## src/rtl/tape_pkg.sv

```systemverilog
// Shared tape-UART constants: clock/baud figures and the UART state encodings.
package tape_pkg;

    localparam int unsigned CLOCK_HZ   = 56842105;
    localparam int unsigned BAUD_RATE  = 115200;
    localparam int unsigned BIT_CYCLES = CLOCK_HZ / BAUD_RATE;
    localparam int unsigned BIT_CNT_W  = $clog2(BIT_CYCLES);

    localparam logic [2:0] ST_IDLE  = 3'd0;
    localparam logic [2:0] ST_FETCH = 3'd1;
    localparam logic [2:0] ST_WAIT  = 3'd2;
    localparam logic [2:0] ST_LOAD  = 3'd3;
    localparam logic [2:0] ST_START = 3'd4;
    localparam logic [2:0] ST_DATA  = 3'd5;
    localparam logic [2:0] ST_STOP  = 3'd6;

endpackage

```

## src/rtl/serial_out_if.sv

```systemverilog
// Tape-save FIFO read port: empty flag, read data (non-show-ahead), read strobe.
interface serial_out_if;

    logic       fifo_empty;
    logic [7:0] fifo_data;
    logic       fifo_read_req;

    // FIFO side
    modport master (
        output fifo_empty,
        output fifo_data,
        input  fifo_read_req
    );

    // Consumer side (the transmitter)
    modport slave (
        input  fifo_empty,
        input  fifo_data,
        output fifo_read_req
    );

endinterface

```

## src/rtl/serial_out_baud_tick.sv

```systemverilog
// Bit-period timer: one-cycle pulse every CYCLES enabled cycles, restartable.
module baud_tick #(
    parameter int unsigned CYCLES = 493
) (
    input  logic i_clock,
    input  logic i_reset_n,
    input  logic i_enable,
    input  logic i_restart,
    output logic o_tick
);

    localparam int unsigned W = $clog2(CYCLES);
    localparam logic [W-1:0] LAST = W'(CYCLES - 1);

    logic [W-1:0] r_count;

    // Count 0..CYCLES-1 while enabled, wrap on the bit boundary, zero on restart
    always_ff @(posedge i_clock or negedge i_reset_n) begin
        if (!i_reset_n) begin
            r_count <= '0;
        end else if (i_restart) begin
            r_count <= '0;
        end else if (i_enable) begin
            if (r_count == LAST) begin
                r_count <= '0;
            end else begin
                r_count <= r_count + 1'b1;
            end
        end
    end

    assign o_tick = i_enable && (r_count == LAST);

endmodule

```

## src/rtl/serial_out.sv

```systemverilog
// Tape-save UART transmitter, 8N1: tape-out level (normal) or FIFO bytes (turbo).
module serial_out #(
    parameter int unsigned CLOCK_HZ  = tape_pkg::CLOCK_HZ,
    parameter int unsigned BAUD_RATE = tape_pkg::BAUD_RATE
) (
    input  logic             i_clock,
    input  logic             i_reset_n,
    input  logic             i_save_turbo,
    input  logic             i_tape_out,
    serial_out_if.slave      io_fifo,
    output logic             o_serial_tx,
    output logic             o_busy
);

    import tape_pkg::*;

    localparam int unsigned BIT_CYCLES = CLOCK_HZ / BAUD_RATE;

    logic [2:0] r_state;
    logic [7:0] r_shift;
    logic [2:0] r_bit_idx;
    logic       r_tx;
    logic       r_read_req;
    logic       r_busy;

    logic       w_tick;
    logic       w_bit_active;
    logic       w_frame_go;

    // Timer runs only while the line carries a frame; it is zeroed the cycle
    // before START so the start bit gets a full period.
    assign w_bit_active = (r_state == ST_START) || (r_state == ST_DATA) ||
                          (r_state == ST_STOP);
    assign w_frame_go   = ((r_state == ST_IDLE) && !i_save_turbo) ||
                          (r_state == ST_LOAD);

    baud_tick #(
        .CYCLES (BIT_CYCLES)
    ) u_baud_tick (
        .i_clock   (i_clock),
        .i_reset_n (i_reset_n),
        .i_enable  (w_bit_active),
        .i_restart (w_frame_go),
        .o_tick    (w_tick)
    );

    // Frame FSM; line, strobe and busy are registered from the next-state decision
    always_ff @(posedge i_clock or negedge i_reset_n) begin
        if (!i_reset_n) begin
            r_state    <= ST_IDLE;
            r_shift    <= '0;
            r_bit_idx  <= '0;
            r_tx       <= 1'b1;
            r_read_req <= 1'b0;
            r_busy     <= 1'b0;
        end else begin
            r_read_req <= 1'b0;
            case (r_state)
                ST_IDLE: begin
                    if (!i_save_turbo) begin
                        r_shift <= {8{i_tape_out}};
                        r_state <= ST_START;
                        r_tx    <= 1'b0;
                        r_busy  <= 1'b1;
                    end else if (!io_fifo.fifo_empty) begin
                        r_state    <= ST_FETCH;
                        r_read_req <= 1'b1;
                        r_busy     <= 1'b1;
                    end
                end
                ST_FETCH: r_state <= ST_WAIT;
                ST_WAIT:  r_state <= ST_LOAD;
                ST_LOAD: begin
                    r_shift <= io_fifo.fifo_data;
                    r_state <= ST_START;
                    r_tx    <= 1'b0;
                end
                ST_START: begin
                    if (w_tick) begin
                        r_state   <= ST_DATA;
                        r_bit_idx <= '0;
                        r_tx      <= r_shift[0];
                    end
                end
                ST_DATA: begin
                    if (w_tick) begin
                        r_shift <= {1'b0, r_shift[7:1]};
                        if (r_bit_idx == 3'd7) begin
                            r_state <= ST_STOP;
                            r_tx    <= 1'b1;
                        end else begin
                            r_bit_idx <= r_bit_idx + 1'b1;
                            r_tx      <= r_shift[1];
                        end
                    end
                end
                ST_STOP: begin
                    if (w_tick) begin
                        r_state <= ST_IDLE;
                        r_tx    <= 1'b1;
                        r_busy  <= 1'b0;
                    end
                end
                default: begin
                    r_state <= ST_IDLE;
                    r_tx    <= 1'b1;
                    r_busy  <= 1'b0;
                end
            endcase
        end
    end

    assign o_serial_tx           = r_tx;
    assign o_busy                = r_busy;
    assign io_fifo.fifo_read_req = r_read_req;

endmodule

```

## src/flat_wrapper.sv

```systemverilog
// flat-port wrapper written by rule: the top's interface ports become plain ports
module serial_out_flat import tape_pkg::*;
#(
    parameter int unsigned CLOCK_HZ  = tape_pkg::CLOCK_HZ,
    parameter int unsigned BAUD_RATE = tape_pkg::BAUD_RATE
)
  (i_clock, i_reset_n, i_save_turbo, i_tape_out, o_serial_tx, o_busy, io_fifo_fifo_empty, io_fifo_fifo_data, io_fifo_fifo_read_req);
  serial_out_if io_fifo_i ();
  input  logic i_clock;
  input  logic i_reset_n;
  input  logic i_save_turbo;
  input  logic i_tape_out;
  output logic o_serial_tx;
  output logic o_busy;
  input wire logic [$bits(io_fifo_i.fifo_empty)-1:0] io_fifo_fifo_empty;
  input wire logic [$bits(io_fifo_i.fifo_data)-1:0] io_fifo_fifo_data;
  output wire logic [$bits(io_fifo_i.fifo_read_req)-1:0] io_fifo_fifo_read_req;
  assign io_fifo_i.fifo_empty = io_fifo_fifo_empty;
  assign io_fifo_i.fifo_data = io_fifo_fifo_data;
  assign io_fifo_fifo_read_req = io_fifo_i.fifo_read_req;
  serial_out #(.CLOCK_HZ(CLOCK_HZ), .BAUD_RATE(BAUD_RATE)) u_core (.i_clock(i_clock), .i_reset_n(i_reset_n), .i_save_turbo(i_save_turbo), .i_tape_out(i_tape_out), .io_fifo(io_fifo_i), .o_serial_tx(o_serial_tx), .o_busy(o_busy));
endmodule
```

## config.mk

```make
export PLATFORM = ihp-sg13g2
export DESIGN_NAME = serial_out_flat
export DESIGN_NICKNAME = d
export VERILOG_FILES = /design/src/rtl/tape_pkg.sv /design/src/rtl/serial_out_if.sv /design/src/rtl/serial_out_baud_tick.sv /design/src/rtl/serial_out.sv /design/src/flat_wrapper.sv
export SDC_FILE = /design/constraint.sdc
export NUM_CORES = 1
export LEC_CHECK = 0
export BUFFER_PORTS_ARGS = -buffer_cell sg13g2_buf_2
export CAP_MARGIN = 20
export CORE_MARGIN = 24
export CORE_UTILIZATION = 45
export DETAILED_ROUTE_END_ITERATION = 10
export HOLD_SLACK_MARGIN = 0.15
export PLACE_DENSITY = 0.67
export SYNTH_ARGS = -nofsm -noshare
export SYNTH_HDL_FRONTEND = slang
export SYNTH_SLANG_ARGS = --single-unit
```

## constraint.sdc

```tcl
create_clock -name i_clock -period 1.15 [get_ports i_clock]
set_clock_uncertainty 0.05 [all_clocks]
set_input_delay 0.0575 -clock i_clock [delete_from_list [all_inputs] [get_ports i_clock]]
set_output_delay 0.0575 -clock i_clock [all_outputs]
set_load 0.05 [all_outputs]
```

## ihp-sg13g2_excerpts/config.mk

```make
# Some lines of ihp-sg13g2/config.mk
# The design's config.mk overrides what is set with ?=.
export DONT_USE_CELLS += \
sg13g2_lgcp_1 \
sg13g2_sighold \
sg13g2_slgcp_1 \
sg13g2_dfrbp_2
export MIN_ROUTING_LAYER    ?= Metal2
export MAX_ROUTING_LAYER    ?= Metal5
```

## ihp-sg13g2_excerpts/tech.lef

```lef
# Some lines of ihp-sg13g2/lef/sg13g2_tech.lef
LAYER Metal1
  TYPE ROUTING ;
  DIRECTION HORIZONTAL ;
  PITCH 0.42 ;
  WIDTH 0.16 ;
END Metal1
LAYER Metal2
  TYPE ROUTING ;
  DIRECTION VERTICAL ;
  PITCH 0.48 ;
  WIDTH 0.20 ;
END Metal2
LAYER Metal3
  TYPE ROUTING ;
  DIRECTION HORIZONTAL ;
  PITCH 0.42 ;
  WIDTH 0.20 ;
END Metal3
LAYER Metal4
  TYPE ROUTING ;
  DIRECTION VERTICAL ;
  PITCH 0.48 ;
  WIDTH 0.20 ;
END Metal4
LAYER Metal5
  TYPE ROUTING ;
  DIRECTION HORIZONTAL ;
  PITCH 0.42 ;
  WIDTH 0.20 ;
END Metal5
# Some lines of ihp-sg13g2/lef/sg13g2_stdcell.lef
SITE CoreSite
  CLASS CORE ;
  SIZE 0.48 BY 3.78 ;
END CoreSite
```

## ihp-sg13g2_excerpts/setRC.tcl

```tcl
# Some lines of ihp-sg13g2/setRC.tcl
# Resistance in kohm and capacitance in pF, per um of wire. Final timing uses extracted values instead.
set_layer_rc -layer Metal2 -resistance 2.53519E-03 -capacitance 1.69121E-04
set_layer_rc -layer Metal3 -resistance 1.54329E-03 -capacitance 1.82832E-04
set_layer_rc -layer Metal4 -resistance 6.31424E-04 -capacitance 1.66454E-04
set_layer_rc -layer Metal5 -resistance 6.84051E-04 -capacitance 8.57431E-05
set_wire_rc -signal -resistance 2.07259E-03 -capacitance 1.73072E-04
set_wire_rc -clock -resistance 2.48603E-03 -capacitance 1.44812E-04
```

## ihp-sg13g2_excerpts/cells.lib

```liberty
/* Parts of the Liberty data used for synthesis and timing (excerpt, values as in the source).
   Cells: for some kinds of gate, the type with the most total area after synthesis of run 1. It
   also covers part of the worst setup path after layout of run 1. Delay tables are given for some
   arcs of that path. Where several tables fit an arc's edges, the slowest sets its delay; tables
   that set no delay on this path are left out. Further tables are examples, with their first few
   index points only. Everything else is left out. */
/* ihp-sg13g2/lib/sg13g2_stdcell_typ_1p20V_25C.lib */
library (sg13g2_stdcell_typ_1p20V_25C) {
  delay_model : table_lookup;
  capacitive_load_unit (1,pf);
  leakage_power_unit : "1pW";
  time_unit : "1ns";
  voltage_unit : "1V";
  input_threshold_pct_fall : 50;
  input_threshold_pct_rise : 50;
  nom_temperature : 25;
  nom_voltage : 1.2;
  output_threshold_pct_fall : 50;
  output_threshold_pct_rise : 50;
  slew_lower_threshold_pct_fall : 20;
  slew_lower_threshold_pct_rise : 20;
  slew_upper_threshold_pct_fall : 80;
  slew_upper_threshold_pct_rise : 80;
  operating_conditions (sg13g2_stdcell_typ_1p20V_25C) {
    process : 1;
    temperature : 25;
    voltage : 1.2;
  }
  power_lut_template (POWER_7x7ds1) {
    variable_1 : input_transition_time;
    variable_2 : total_output_net_capacitance;
  }
  lu_table_template (TIMING_DELAY_7x7ds1) {
    variable_1 : input_net_transition;
    variable_2 : total_output_net_capacitance;
  }
  power_lut_template (passive_POWER_7x1ds1) {
    variable_1 : input_transition_time;
  }
  cell (sg13g2_a21oi_1) {
    area : 9.072;
    cell_leakage_power : 114.477;
    pin (Y) {
      direction : "output";
      function : "!((A1*A2)+B1)";
      internal_power () {
        related_pin : "B1";
        rise_power (POWER_7x7ds1) {
          index_1 ("0.0186, 0.0966, 0.174");
          index_2 ("0.001, 0.0234");
          values ( \
            "0.00220478, 0.00264468", \
            "0.00214634, 0.00240001", \
            "0.00229774, 0.00232475" \
          );
        }
      }
    }
    pin (A1) {
      direction : "input";
      capacitance : 0.00301392;
      rise_capacitance : 0.00298592;
      fall_capacitance : 0.00304192;
    }
    pin (A2) {
      direction : "input";
      capacitance : 0.00304949;
      rise_capacitance : 0.00309582;
      fall_capacitance : 0.00300316;
    }
    pin (B1) {
      direction : "input";
      capacitance : 0.00287829;
      rise_capacitance : 0.0029488;
      fall_capacitance : 0.00280779;
    }
  }
  cell (sg13g2_buf_8) {
    area : 23.5872;
    pin (X) {
      direction : "output";
      function : "A";
      timing () {
        related_pin : "A";
        timing_sense : positive_unate;
        timing_type : combinational;
        cell_fall (TIMING_DELAY_7x7ds1) {
          index_1 ("0.0186, 0.0966, 0.174, 0.3294, 0.6408, 1.263, 2.5074");
          index_2 ("0.001, 0.1872, 0.312, 0.5184, 0.864, 1.44, 2.4");
          values ( \
            "0.0630408, 0.128584, 0.164302, 0.222447, 0.319423, 0.480942, 0.749679", \
            "0.100198, 0.166951, 0.202729, 0.260967, 0.357986, 0.519298, 0.787991", \
            "0.124937, 0.193854, 0.229647, 0.287936, 0.384826, 0.546217, 0.814808", \
            "0.160674, 0.234479, 0.270332, 0.328381, 0.425315, 0.58644, 0.855168", \
            "0.209615, 0.292884, 0.329405, 0.386781, 0.483137, 0.643491, 0.912004", \
            "0.270826, 0.368124, 0.405768, 0.465241, 0.5607, 0.720198, 0.98756", \
            "0.347584, 0.465706, 0.509064, 0.569767, 0.666411, 0.82741, 1.09411" \
          );
        }
      }
    }
    pin (A) {
      direction : "input";
      capacitance : 0.00856578;
      rise_capacitance : 0.00870885;
      fall_capacitance : 0.00842272;
    }
  }
  cell (sg13g2_dfrbpq_1) {
    area : 48.9888;
    cell_leakage_power : 510.516;
    pin (Q) {
      direction : "output";
      function : "IQ";
    }
    pin (CLK) {
      direction : "input";
      capacitance : 0.00276968;
      rise_capacitance : 0.00296935;
      fall_capacitance : 0.00253673;
      internal_power () {
        rise_power (passive_POWER_7x1ds1) {
          index_1 ("0.0186, 0.0966");
          values ( \
            "0.0110468, 0.0106605" \
          );
        }
      }
    }
    pin (D) {
      direction : "input";
      capacitance : 0.00141962;
      rise_capacitance : 0.00140953;
      fall_capacitance : 0.00142972;
    }
    pin (RESET_B) {
      direction : "input";
      capacitance : 0.00508666;
      rise_capacitance : 0.00509659;
      fall_capacitance : 0.00507838;
    }
    ff (IQ,IQN) {
      clear : "RESET_B'";
      clocked_on : "CLK";
      next_state : "D";
    }
  }
  cell (sg13g2_mux2_1) {
    area : 18.144;
    cell_leakage_power : 246.339;
    pin (X) {
      direction : "output";
      function : "(!S*A0)+(S*A1)";
      timing () {
        related_pin : "S";
        timing_sense : negative_unate;
        timing_type : combinational;
        when : "(A0 * !A1)";
        cell_rise (TIMING_DELAY_7x7ds1) {
          index_1 ("0.0186, 0.0966, 0.174, 0.3294, 0.6408, 1.263, 2.5074");
          index_2 ("0.001, 0.0234, 0.039, 0.0648, 0.108, 0.18, 0.3");
          values ( \
            "0.115562, 0.184804, 0.228487, 0.300162, 0.420002, 0.619189, 0.950864", \
            "0.148863, 0.218209, 0.261906, 0.333675, 0.453421, 0.652689, 0.984593", \
            "0.169573, 0.238893, 0.282511, 0.354227, 0.473924, 0.673092, 1.00505", \
            "0.198968, 0.268352, 0.312032, 0.383808, 0.503451, 0.702602, 1.03451", \
            "0.239616, 0.309238, 0.352924, 0.424786, 0.544443, 0.743686, 1.07545", \
            "0.291374, 0.361519, 0.405289, 0.477068, 0.596893, 0.796155, 1.12786", \
            "0.354329, 0.426147, 0.46997, 0.541779, 0.661602, 0.861093, 1.19323" \
          );
        }
      }
    }
    pin (A0) {
      direction : "input";
      capacitance : 0.00278055;
      rise_capacitance : 0.00282301;
      fall_capacitance : 0.00273808;
    }
    pin (A1) {
      direction : "input";
      capacitance : 0.00288461;
      rise_capacitance : 0.0029269;
      fall_capacitance : 0.00284232;
    }
    pin (S) {
      direction : "input";
      capacitance : 0.00505031;
      rise_capacitance : 0.00509659;
      fall_capacitance : 0.00500403;
    }
  }
  cell (sg13g2_nand3_1) {
    area : 9.072;
    pin (Y) {
      direction : "output";
      function : "!(A*B*C)";
      timing () {
        related_pin : "B";
        timing_sense : negative_unate;
        timing_type : combinational;
        cell_fall (TIMING_DELAY_7x7ds1) {
          index_1 ("0.0186, 0.0966, 0.174, 0.3294, 0.6408, 1.263, 2.5074");
          index_2 ("0.001, 0.0234, 0.039, 0.0648, 0.108, 0.18, 0.3");
          values ( \
            "0.0533148, 0.188643, 0.281644, 0.435409, 0.692412, 1.12095, 1.83511", \
            "0.0793009, 0.223065, 0.316535, 0.470481, 0.727995, 1.15692, 1.87092", \
            "0.0964369, 0.254611, 0.349713, 0.504202, 0.761771, 1.19054, 1.9057", \
            "0.119542, 0.308527, 0.411013, 0.569884, 0.82877, 1.25777, 1.97299", \
            "0.151558, 0.395689, 0.514605, 0.689952, 0.960926, 1.39386, 2.10871", \
            "0.19783, 0.52577, 0.675432, 0.886294, 1.19177, 1.65365, 2.38264", \
            "0.268195, 0.709684, 0.911292, 1.18024, 1.55747, 2.09096, 2.88425" \
          );
        }
      }
    }
    pin (A) {
      direction : "input";
      capacitance : 0.00287977;
      rise_capacitance : 0.00291574;
      fall_capacitance : 0.0028438;
    }
    pin (B) {
      direction : "input";
      capacitance : 0.00300949;
      rise_capacitance : 0.00311491;
      fall_capacitance : 0.00290407;
    }
    pin (C) {
      direction : "input";
      capacitance : 0.00297917;
      rise_capacitance : 0.00310025;
      fall_capacitance : 0.00285809;
    }
  }
  cell (sg13g2_o21ai_1) {
    area : 9.072;
    cell_leakage_power : 126.64;
    pin (Y) {
      direction : "output";
      function : "!((A1+A2)*B1)";
    }
    pin (A1) {
      direction : "input";
      capacitance : 0.00337155;
      rise_capacitance : 0.00346418;
      fall_capacitance : 0.00327892;
    }
    pin (A2) {
      direction : "input";
      capacitance : 0.0033406;
      rise_capacitance : 0.00352754;
      fall_capacitance : 0.00315366;
    }
    pin (B1) {
      direction : "input";
      capacitance : 0.00320963;
      rise_capacitance : 0.00329962;
      fall_capacitance : 0.00311964;
    }
  }
}
```

=== The excerpt's cells in the synthesized netlist of run 1 ===
{| class="wikitable"
|+ Cells by type
! library cell !! number !! area of all instances (sq um)
|-
| dfrbpq_1 || 26 || 1273.7
|-
| a21oi_1 || 21 || 190.5
|-
| mux2_1 || 9 || 163.3
|-
| o21ai_1 || 18 || 163.3
|-
| nand3_1 || 5 || 45.4
|-
| other types (23) || 92 || 885.1
|-
| all cells || 171 || 2721.3
|}

=== Cell delays on the worst setup path of the routed design of run 1 ===
Loads are pin plus wire capacitance. Wire resistance can move a delay away from a plain table lookup.

* Kind: register -> register
* Clock arrival at the launching flip-flop: 0.1875 ns

{| class="wikitable"
|+ Arc by arc
! library cell !! arc !! edges !! wire delay to the input (ns) !! slew at the input (ns) !! load capacitance (pF) !! arc delay (ns)
|-
| dfrbpq_1 || CLK -> Q || rise -> rise || 0.0000 || 0.0440 || 0.0082 || 0.1894
|-
| nand3_1 || B -> Y || rise -> fall || 0.0001 || 0.0431 || 0.0111 || 0.1234
|-
| nor4_2 || B -> Y || fall -> rise || 0.0002 || 0.1123 || 0.0214 || 0.2581
|-
| buf_1 || A -> X || rise -> rise || 0.0003 || 0.2317 || 0.0084 || 0.1372
|-
| a21oi_2 || A1 -> Y || rise -> fall || 0.0001 || 0.0492 || 0.0186 || 0.0865
|-
| buf_8 || A -> X || fall -> fall || 0.0004 || 0.0808 || 0.0469 || 0.1087
|-
| mux2_1 || S -> X || fall -> rise || 0.0010 || 0.0336 || 0.0032 || 0.1289
|}

* Data arrival time: 1.2217 ns
* Data required time: 1.1749 ns
* Path slack: -0.0469 ns

==> results.yml, run 1 <==
cells_and_area:
  final_area_um2: 3470
  fin_cells: 243
  diodes: 0
  nets: 256
  post-route-util_pct: 62.2
  n_fill_cell: 301
  drive_gt1_share_pct: 19.8
  seqCellArea_um2: 1280
  area_delta_synth_final_pct: 27.7
  multi_input_area_um2: 1360
yosys:
  synth_area_leaders: "dfrbpq_1 (47%), a21oi_1 (7.0%), mux2_1 (6.0%), o21ai_1 (6.0%), nor2_1 (3.7%)"
  syn_nets: 184
  synth-seq-cells: 26
  netlist_instances: 171
  syn-cell-area_um2: 2720
  ys.flop_type: "dfrbpq_1"
  postSynthAreaPerCell_um2: 15.9
  yosys_warnings: 1
  synth_top_area_share_pct: 46.8
  ys_types: 28
  ys_seq_area_share_pct: 46.8
  synth_area_leader_cell: "dfrbpq_1"
sta:
  max_slew_margin_pct: 89.6
  holdWs_ns: 0.164
  hold_violations: 0
  tightestPinTransition_ns: 0.261
  drv_fanout: 0
  fin_ws_ns: -0.0469
  fmaxAchievable_mhz: 836
  finalCritPeriodShare_pct: 104
  report.final.slew_viol_count: 0
  rsz0062_at_grt: "yes"
  tns_ns: -0.499
  period_needed_ns: 1.20
  setup_viol: 18
worst_setup_path:
  crit_family: "simple AND/OR/NAND/NOR gates"
  crit_buf_inv: 2
  crit_required_ns: 1.17
  critPathMaxFanout: 7
  reg2reg_depth: 6
  slowest_delay_ns: 0.26
  cp_data_arrival_time_ns: 1.22
  critPathLaunchType: "flip-flop"
  cp.depth: 6
  end_kind: "flip-flop"
  endpoint: "u_core.r_shift[4]$_DFFE_PN0P_"
  reg2reg_slack_ns: -0.05
  critPathKind: "flip-flop to flip-flop"
  cp_cell_sequence: "nand3_1, nor4_2, buf_1, a21oi_2, buf_8, mux2_1"
  cp_slowest_cell: "nor4_2"
  timing.rr.start: "u_core.u_baud_tick.r_count[5]$_DFFE_PN0P_"
  crit_path_start: "u_core.u_baud_tick.r_count[5]$_DFFE_PN0P_"
  timing.rr.end: "u_core.r_shift[4]$_DFFE_PN0P_"
floorplan:
  start_util_pct: 48.7
  coreArea_um2: 5580
  io-pin-count: 16
  die_w_um: 126
  tap_cells: 0
  dieHeight_um: 126
  die_area_um2: 15800
  rows: 19
placement:
  dp_hpwl_mm: 4.12
  dpl_cell_area_um2: 3070
  globalplace.congestion: 0.523
  dpl.cell_count: 214
  post-place-ws_ns: -0.00109
  port_buffers: 15
power:
  p_total_mw: 2.26
  p_per_area_nw_per_um2: 649
  leakage_nw: 152
  ir_drop_mv: 6.78
global_routing:
  overflow: 0
  grt_max_degree: 9
  grt_use_total_pct: 4.71
  grt_pass1_vias: 1499
  grt_pass1_wl_mm: 8.60
  antenna_found_initial: 0
clock_tree:
  clk_pin_slew_ns: 0.04
  cts_buffer_depth: 2
  cts_buffers: 5
  insertion_delay_ns: 0.19
  ctsRootBufferMaster: "buf_4"
  clock_sinks: 26
  htreeDepth: 2
  cts_tree: "done"
detailed_routing:
  drt_iter0_markers: 104
  avgRoutedWirePerCell_um: 23.2
  drtPass1Iterations: 4
  ant_nets: 0
  routed_via_density: 6.36
  drc: 0
  wl_mm: 5.63
  vias: 1545
run_status:
  outcome: "complete, but fails checks"
  violations: "setup timing"
hold_path:
  min_path_type: "primary input to flip-flop"
flow_run:
  cap_violations: 0
## what timing repair did
action | in CTS | in global routing
hold buffers | 10 | 0
resized for setup | 5 | 17
pin swaps | 1 | 11
endpoints found under the setup margin | 5 | 21
setup buffers | 2 | 10
hold endpoints to repair | 12 | 0
## power breakdown
| part | internal, mW | switching (mW) |
|---|---|---|
| sequential | 1.42 | 0.0511 |
| clock | 0.166 | 0.188 |
| combinational | 0.198 | 0.232 |
| total | 1.78 | 0.471 |
## cells in the final DEF, fill, tap and decap left out, types with 5 or more instances in the layout
cell type and instances:
buf_1 41, dfrbpq_1 21, buf_2 20, a21oi_1 18, o21ai_1 18, inv_1 11, nand2_1 11, dlygate4sd3_1 10
mux2_1 9, a22oi_1 9, nor2_1 8, buf_4 7, nor2_2 6, xnor2_1 6, nand3_1 5, dfrbpq_2 5
## sequential cells by signal (all words and copies together), names as in the netlist
signal,count
u_core.r_bit_idx,3
u_core.o_serial_tx,1
u_core.o_busy,1
u_core.r_shift,8
u_core.io_fifo.fifo_read_req,1
u_core.r_state,3
u_core.u_baud_tick.r_count,9
## kinds of logic after synthesis
kind of cell | after synthesis | synth area share [%]
DFF | 26 | 46.8
and+or+nand+nor | 56 | 18.5
muxes | 9 | 6.00
buffers and inverters | 18 | 4.93
AOI/OAI and AO/OA | 56 | 20.6
xor gates and xnor gates | 6 | 3.20
## worst min-delay path by stage
stage	from	cells after the start	to	slack, ns
4_1_cts	io_fifo_fifo_data[6]	4	u_core.r_shift[6]$_DFFE_PN0P_	0.15
6_report	io_fifo_fifo_data[6]	4	u_core.r_shift[6]$_DFFE_PN0P_	0.16
5_1_grt	io_fifo_fifo_data[6]	4	u_core.r_shift[6]$_DFFE_PN0P_	0.15
3_3_place_gp	io_fifo_fifo_empty	2	u_core.io_fifo.fifo_read_req$_DFF_PN0_	0.14
2_1_floorplan	io_fifo_fifo_empty	1	u_core.io_fifo.fifo_read_req$_DFF_PN0_	0.07
3_5_place_dp	io_fifo_fifo_empty	2	u_core.io_fifo.fifo_read_req$_DFF_PN0_	0.15
## tightest hold or removal path, stage by stage
cell	delay, ns
buf_2	0.06
a22oi_1	0.06
o21ai_1	0.08
mux2_1	0.12
## routing by layer
metal / global-route usage [%] / up-vias / wire length [µm]
Metal1: - / 773 / -
Metal2: 11.4 / 684 / 2780
Metal3: 7.71 / 88 / 2460
Metal4: 0.118 / 0 / 390
Metal5: 0 / - / 0
## cell usage after synthesis (2+ instances only)
library cell	n
dfrbpq_1	26
a21oi_1	21
o21ai_1	18
nor2_1	14
nand2_1	11
a22oi_1	9
inv_1	9
mux2_1	9
and2_1	6
xnor2_1	6
nand2b_1	5
nand3_1	5
a21o_1	4
buf_1	4
nor4_1	4
a221oi_1	3
buf_2	3
buf_4	2
nand4_1	2
nor2b_1	2
## final cells by class
cell class                      instances  area share [%]
Clock buffer                            5            2.09
Clock inverter                          2           0.313
Inverter                                9            1.41
Sequential cell                        26            36.9
Timing Repair Buffer                   74            20.0
Multi-Input combinational cell        127            39.3
Power figures use the tool's default switching activity.
==> run 2, diff against run 1 <==
--- a/config.mk
+++ b/config.mk
@@ -12,6 +12,7 @@
 export DETAILED_ROUTE_END_ITERATION = 10
 export HOLD_SLACK_MARGIN = 0.15
 export PLACE_DENSITY = 0.67
+export SKIP_CTS_REPAIR_TIMING = 1
 export SYNTH_ARGS = -nofsm -noshare
 export SYNTH_HDL_FRONTEND = slang
 export SYNTH_SLANG_ARGS = --single-unit
==> run 2 against run 1 <==
Against the previous run: the run still ends with setup timing unresolved; sequential share of layout area up 0.71 points; non-clock buffer count fell by 4; final cell count fell by 1.6%; combinational power decreased by 6.7%; clock power about the same; fmax is 3.8% higher; sequential cell count did not move; count of clock-buffer cells in the layout unchanged; design area down 1.9%; global-route usage is 0.096 points lower; via count down 1.9%; wire length fell by 2.5%.
==> results.yml, run 2 (synthesis results as in run 1) <==
placement:
  globalplace.congestion: 0.523
  dpl_cell_area_um2: 3070
  dp_hpwl_mm: 4.12
  port_buffers: 15
worst_setup_path:
  cp_slowest_cell: "nor4_2"
  cp_cell_sequence: "nand2b_1, nor4_2, buf_1, a21oi_2, buf_8, mux2_1"
  crit_buf_inv: 2
  crit_family: "simple AND/OR/NAND/NOR gates"
  cp_data_arrival_time_ns: 1.18
  end_kind: "flip-flop"
  reg2reg_depth: 6
  critPathKind: "flip-flop to flip-flop"
  reg2reg_slack_ns: -0.003
  critPathMaxFanout: 7
  timing.rr.start: "u_core.u_baud_tick.r_count[4]$_DFFE_PN0P_"
  critPathLaunchType: "flip-flop"
  timing.rr.end: "u_core.r_shift[6]$_DFFE_PN0P_"
  crit_required_ns: 1.18
  slowest_delay_ns: 0.23
sta:
  fin_ws_ns: -0.00256
  setup_viol: 3
  hold_violations: 0
  rsz0062_at_grt: "yes"
  report.final.slew_viol_count: 0
  max_slew_margin_pct: 89.8
  tns_ns: -0.00557
  period_needed_ns: 1.15
  finalCritPeriodShare_pct: 100
  drv_fanout: 0
  holdWs_ns: 0.143
  fmaxAchievable_mhz: 868
  tightestPinTransition_ns: 0.256
clock_tree:
  ctsRootBufferMaster: "buf_4"
  insertion_delay_ns: 0.19
  cts_tree: "done"
  clock_sinks: 26
  clk_pin_slew_ns: 0.05
  htreeDepth: 2
  cts_buffer_depth: 2
  cts_buffers: 5
floorplan:
  tap_cells: 0
  coreArea_um2: 5580
  start_util_pct: 48.7
  dieHeight_um: 126
  io-pin-count: 16
  rows: 19
  die_area_um2: 15800
  die_w_um: 126
cells_and_area:
  final_area_um2: 3410
  largestRegisters: "u_core.u_baud_tick.r_count: 9 flops, u_core.r_shift: 8 flops"
  post-route-util_pct: 61.0
  largest_register: "u_core.u_baud_tick.r_count"
  nets: 252
  final_common_cell: "buf_1"
  diodes: 0
  area_delta_synth_final_pct: 25.3
  n_fill_cell: 302
  largest_register_ffs: 9
  final_cell_mix: "buf_1 (38), buf_2 (21), dfrbpq_1 (21)"
  drive_gt1_share_pct: 18.4
power:
  comb_power_share_pct: 18.0
  internal_power_mw: 1.76
  p_sw_mw: 0.465
  clkPwrFrac_pct: 15.9
  seq_power_share_pct: 66.1
  leakage_nw: 156
  p_per_area_nw_per_um2: 654
  p_total_mw: 2.23
  switching_share_pct: 20.9
  ir_drop_mv: 4.62
detailed_routing:
  ant_nets: 0
  wl_mm: 5.49
  drc: 0
  avgRoutedWirePerCell_um: 23.0
  drt_iter0_markers: 112
  drtPass1Iterations: 4
  routed_via_density: 6.34
  vias: 1516
run_status:
  violations: "setup timing"
  outcome: "complete, but fails checks"
hold_path:
  hp-start: "io_fifo_fifo_data[2]"
  min_path_type: "primary input to flip-flop"
  hold-path-cell-count: 4
  hold_end: "u_core.r_shift[2]$_DFFE_PN0P_"
global_routing:
  overflow: 0
  antenna_found_initial: 0
  grt_max_degree: 9
  grt_use_total_pct: 4.61
  grt_pass1_vias: 1448
  grt_pass1_wl_mm: 8.40
flow_run:
  cap_violations: 0
run 2: how the worst max path moves through the flow:
stage / from / end / depth (start not counted)
final: u_core.u_baud_tick.r_count[4]$_DFFE_PN0P_ / u_core.r_shift[6]$_DFFE_PN0P_ / 6
after global routing: u_core.u_baud_tick.r_count[5]$_DFFE_PN0P_ / u_core.o_serial_tx$_DFFE_PN1P_ / 6
after CTS: u_core.u_baud_tick.r_count[3]$_DFFE_PN0P_ / u_core.r_state[0]$_DFFE_PN0P_ / 5
after detailed placement: u_core.r_state[2]$_DFFE_PN0P_ / u_core.r_shift[4]$_DFFE_PN0P_ / 7
after global placement: u_core.u_baud_tick.r_count[6]$_DFFE_PN0P_ / u_core.r_state[0]$_DFFE_PN0P_ / 5
after floorplan: u_core.u_baud_tick.r_count[0]$_DFFE_PN0P_ / u_core.r_state[0]$_DFFE_PN0P_ / 5
run 2: worst register-to-register path, stage by stage, from the launching register on:
cell	delay, ns
dfrbpq_1	0.18
nand2b_1	0.11
nor4_2	0.23
buf_1	0.14
a21oi_2	0.09
buf_8	0.11
mux2_1	0.13
run 2: stage by stage:
| stage | setup slack [ns] | std cells |
|---|---|---|
| global placement | 0.0481 | 214 |
| floorplan | 0.0208 | 171 |
| CTS | -0.0141 | 221 |
| global route | -0.0897 | 239 |
| finish | -0.00256 | 239 |
| detailed placement | -0.00109 | 214 |
run 2: power by group through the flow:
| stage | logic [mW] | clock network [mW] | registers (mW) |
|---|---|---|---|
| floorplan | 0.210 | 0 | 1.50 |
| global placement | 0.352 | 0 | 1.47 |
| detailed placement | 0.367 | 0 | 1.48 |
| CTS | 0.368 | 0.363 | 1.46 |
| global route | 0.450 | 0.397 | 1.48 |
| finish | 0.401 | 0.355 | 1.47 |
run 2: area by class of cell:
cell class              instances  area [µm²]  share of cell area, %
clock inverters                 2        10.9                  0.319
inverters                       9        49.0                   1.44
multi-input cells             127        1340                   39.4
repair buffers                 70         650                   19.1
flip-flops and latches         26        1280                   37.6
clock buffers                   5        72.6                   2.13
run 2: per-layer routing:
layer   vias to the layer above  routed length (µm)  global-route usage (%)
Metal1                      769                   -                       -
Metal2                      676                2650                    11.2
Metal3                       71                2470                    7.60
Metal4                        0                 372                   0.118
Metal5                        -                   0                       0
==> run 3, diff against run 2 <==
--- a/config.mk
+++ b/config.mk
@@ -8,10 +8,10 @@
 export BUFFER_PORTS_ARGS = -buffer_cell sg13g2_buf_2
 export CAP_MARGIN = 20
 export CORE_MARGIN = 24
-export CORE_UTILIZATION = 45
+export CORE_UTILIZATION = 50
 export DETAILED_ROUTE_END_ITERATION = 10
 export HOLD_SLACK_MARGIN = 0.15
-export PLACE_DENSITY = 0.67
+export PLACE_DENSITY = 0.74
 export SKIP_CTS_REPAIR_TIMING = 1
 export SYNTH_ARGS = -nofsm -noshare
 export SYNTH_HDL_FRONTEND = slang
==> run 3 against run 2 <==
Against the previous run: the run still ends with setup timing unresolved; register-to-register slack about the same; via count decreased by 1.6%; power increased by 0.12%; die area decreased by 6.2%; sequential cell count unchanged; non-clock buffer count decreased by 10; final cell count decreased by 4.2%; design area decreased by 2.2%; wire length decreased by 2.3%; utilization increased by 5.7 points; clock power increased by 3%; critical path depth decreased by 1; largest power group unchanged; highest routed layer is now Metal5.
==> results.yml, run 3 (synthesis results as in run 1) <==
sta:
  holdWs_ns: 0.153
  fmaxAchievable_mhz: 862
  fin_ws_ns: -0.0106
  report.final.slew_viol_count: 0
  tns_ns: -0.0106
  setup_viol: 1
  finalCritPeriodShare_pct: 101
  hold_violations: 0
  drv_fanout: 0
  tightestPinTransition_ns: 0.245
  max_slew_margin_pct: 90.2
  rsz0062_at_grt: "yes"
  period_needed_ns: 1.16
power:
  leakage_nw: 128
  switching_share_pct: 20.9
  p_sw_mw: 0.468
  ir_drop_mv: 5.72
  comb_power_share_pct: 17.5
  p_per_area_nw_per_um2: 669
  clkPwrFrac_pct: 16.3
  internal_power_mw: 1.76
  seq_power_share_pct: 66.2
detailed_routing:
  vias: 1491
  avgRoutedWirePerCell_um: 23.4
  drc: 0
  routed_via_density: 6.51
  drt_iter0_markers: 62
  ant_nets: 0
  drtPass1Iterations: 4
  wl_metal3_mm: 2.47
  wl_metal4_um: 353
  drt-metal2-wl_mm: 2.49
  wl_mm: 5.37
flow_run:
  cap_violations: 0
worst_setup_path:
  critPathKind: "flip-flop to flip-flop"
  cp_slowest_cell: "dfrbpq_2"
  end_kind: "flip-flop"
  crit_family: "flip-flops"
  crit_required_ns: 1.17
  reg2reg_depth: 5
  timing.rr.end: "u_core.r_shift[2]$_DFFE_PN0P_"
  critPathMaxFanout: 7
  reg2reg_slack_ns: -0.01
  slowest_delay_ns: 0.23
  crit_buf_inv: 1
  critPathLaunchType: "flip-flop"
  cp_data_arrival_time_ns: 1.18
  cp_cell_sequence: "nor2b_1, buf_2, a22oi_1, o21ai_1, mux2_1"
  timing.rr.start: "u_core.r_state[1]$_DFFE_PN0P_"
placement:
  globalplace.congestion: 0.482
  dp_hpwl_mm: 3.86
  dpl.cell_count: 211
  post-place-ws_ns: -0.0757
  port_buffers: 15
global_routing:
  grt_use_total_pct: 4.94
  grt_pass1_wl_mm: 8.19
  antenna_found_initial: 0
  overflow: 0
  grt_max_degree: 9
  grt_pass1_vias: 1440
floorplan:
  rows: 18
  tap_cells: 0
  start_util_pct: 54.5
  dieHeight_um: 122
  coreArea_um2: 5000
  io-pin-count: 16
  die_area_um2: 14800
  die_w_um: 122
cells_and_area:
  nets: 242
  drive_gt1_share_pct: 20.5
  post-route-util_pct: 66.7
  largestRegisters: "u_core.u_baud_tick.r_count: 9 flops, u_core.r_shift: 8 flops"
  final_common_cell: "buf_2"
  fin_cells: 229
  final_cell_mix: "buf_2 (26), buf_1 (24), a21oi_1 (21)"
  n_fill_cell: 225
  area_delta_synth_final_pct: 22.5
  seqCellArea_um2: 1280
  largest_register_ffs: 9
  multi_input_area_um2: 1340
  diodes: 0
  largest_register: "u_core.u_baud_tick.r_count"
run_status:
  violations: "setup timing"
  outcome: "complete, but fails checks"
hold_path:
  hold-path-cell-count: 4
  hold_end: "u_core.r_shift[3]$_DFFE_PN0P_"
  hp-start: "io_fifo_fifo_data[3]"
  min_path_type: "primary input to flip-flop"
clock_tree:
  clock_sinks: 26
  cts_tree: "done"
  ctsRootBufferMaster: "buf_4"
  cts_buffers: 5
  cts_buffer_depth: 2
  insertion_delay_ns: 0.19
  htreeDepth: 2
  clk_pin_slew_ns: 0.05
[run 3: cell types whose count changed in the layout (fill, tap and decap cells not counted), sizes merged]
cell	previous run	this run
buf	67	57
[run 3: worst min-delay path, cell delays in order]
cell     delay, ns
buf_2         0.06
a22oi_1       0.07
o21ai_1       0.07
mux2_1        0.11
[run 3: worst max path at each step]
stage / startpoint / end / slack (ns) / cells past startpoint
after floorplan: u_core.u_baud_tick.r_count[0]$_DFFE_PN0P_ / u_core.r_state[0]$_DFFE_PN0P_ / 0.02 / 5
after global placement: u_core.u_baud_tick.r_count[3]$_DFFE_PN0P_ / u_core.r_state[0]$_DFFE_PN0P_ / -0.03 / 5
after detailed placement: u_core.r_state[2]$_DFFE_PN0P_ / u_core.r_shift[6]$_DFFE_PN0P_ / -0.08 / 6
after CTS: u_core.r_state[2]$_DFFE_PN0P_ / u_core.r_shift[6]$_DFFE_PN0P_ / -0.09 / 6
after global routing: u_core.r_state[1]$_DFFE_PN0P_ / u_core.r_shift[2]$_DFFE_PN0P_ / -0.05 / 5
final: u_core.r_state[1]$_DFFE_PN0P_ / u_core.r_shift[2]$_DFFE_PN0P_ / -0.01 / 5
[run 3: routing by layer]
layer / part of all wire [%] / vias up / track usage, %
Metal5: 0.88 / - / 0
Metal1: - / 745 / -
Metal3: 46 / 61 / 8.73
Metal4: 6.6 / 5 / 0
Metal2: 46 / 680 / 11.3
[run 3: area by class of cell]
class / instances / area share (%)
Multi-Input combinational cell: 127 / 40.2
Sequential cell: 26 / 38.5
Timing Repair Buffer: 60 / 17.4
Clock buffer: 5 / 2.18
Inverter: 9 / 1.47
Clock inverter: 2 / 0.326
[run 3: power by group through the flow]
| stage | registers (mW) | clock network [mW] | logic, mW |
|---|---|---|---|
| after floorplan | 1.50 | 0 | 0.210 |
| after global placement | 1.47 | 0 | 0.344 |
| after detailed placement | 1.48 | 0 | 0.351 |
| after CTS | 1.46 | 0.376 | 0.357 |
| after global routing | 1.49 | 0.406 | 0.424 |
| final | 1.48 | 0.364 | 0.391 |
[run 3: stage by stage]
stage / power, mW / area (µm²)
3_5_place_dp: 1.83 / 3040
5_1_grt: 2.32 / 3330
6_report: 2.23 / 3330
2_1_floorplan: 1.71 / 2720
3_3_place_gp: 1.82 / 3040
4_1_cts: 2.20 / 3120
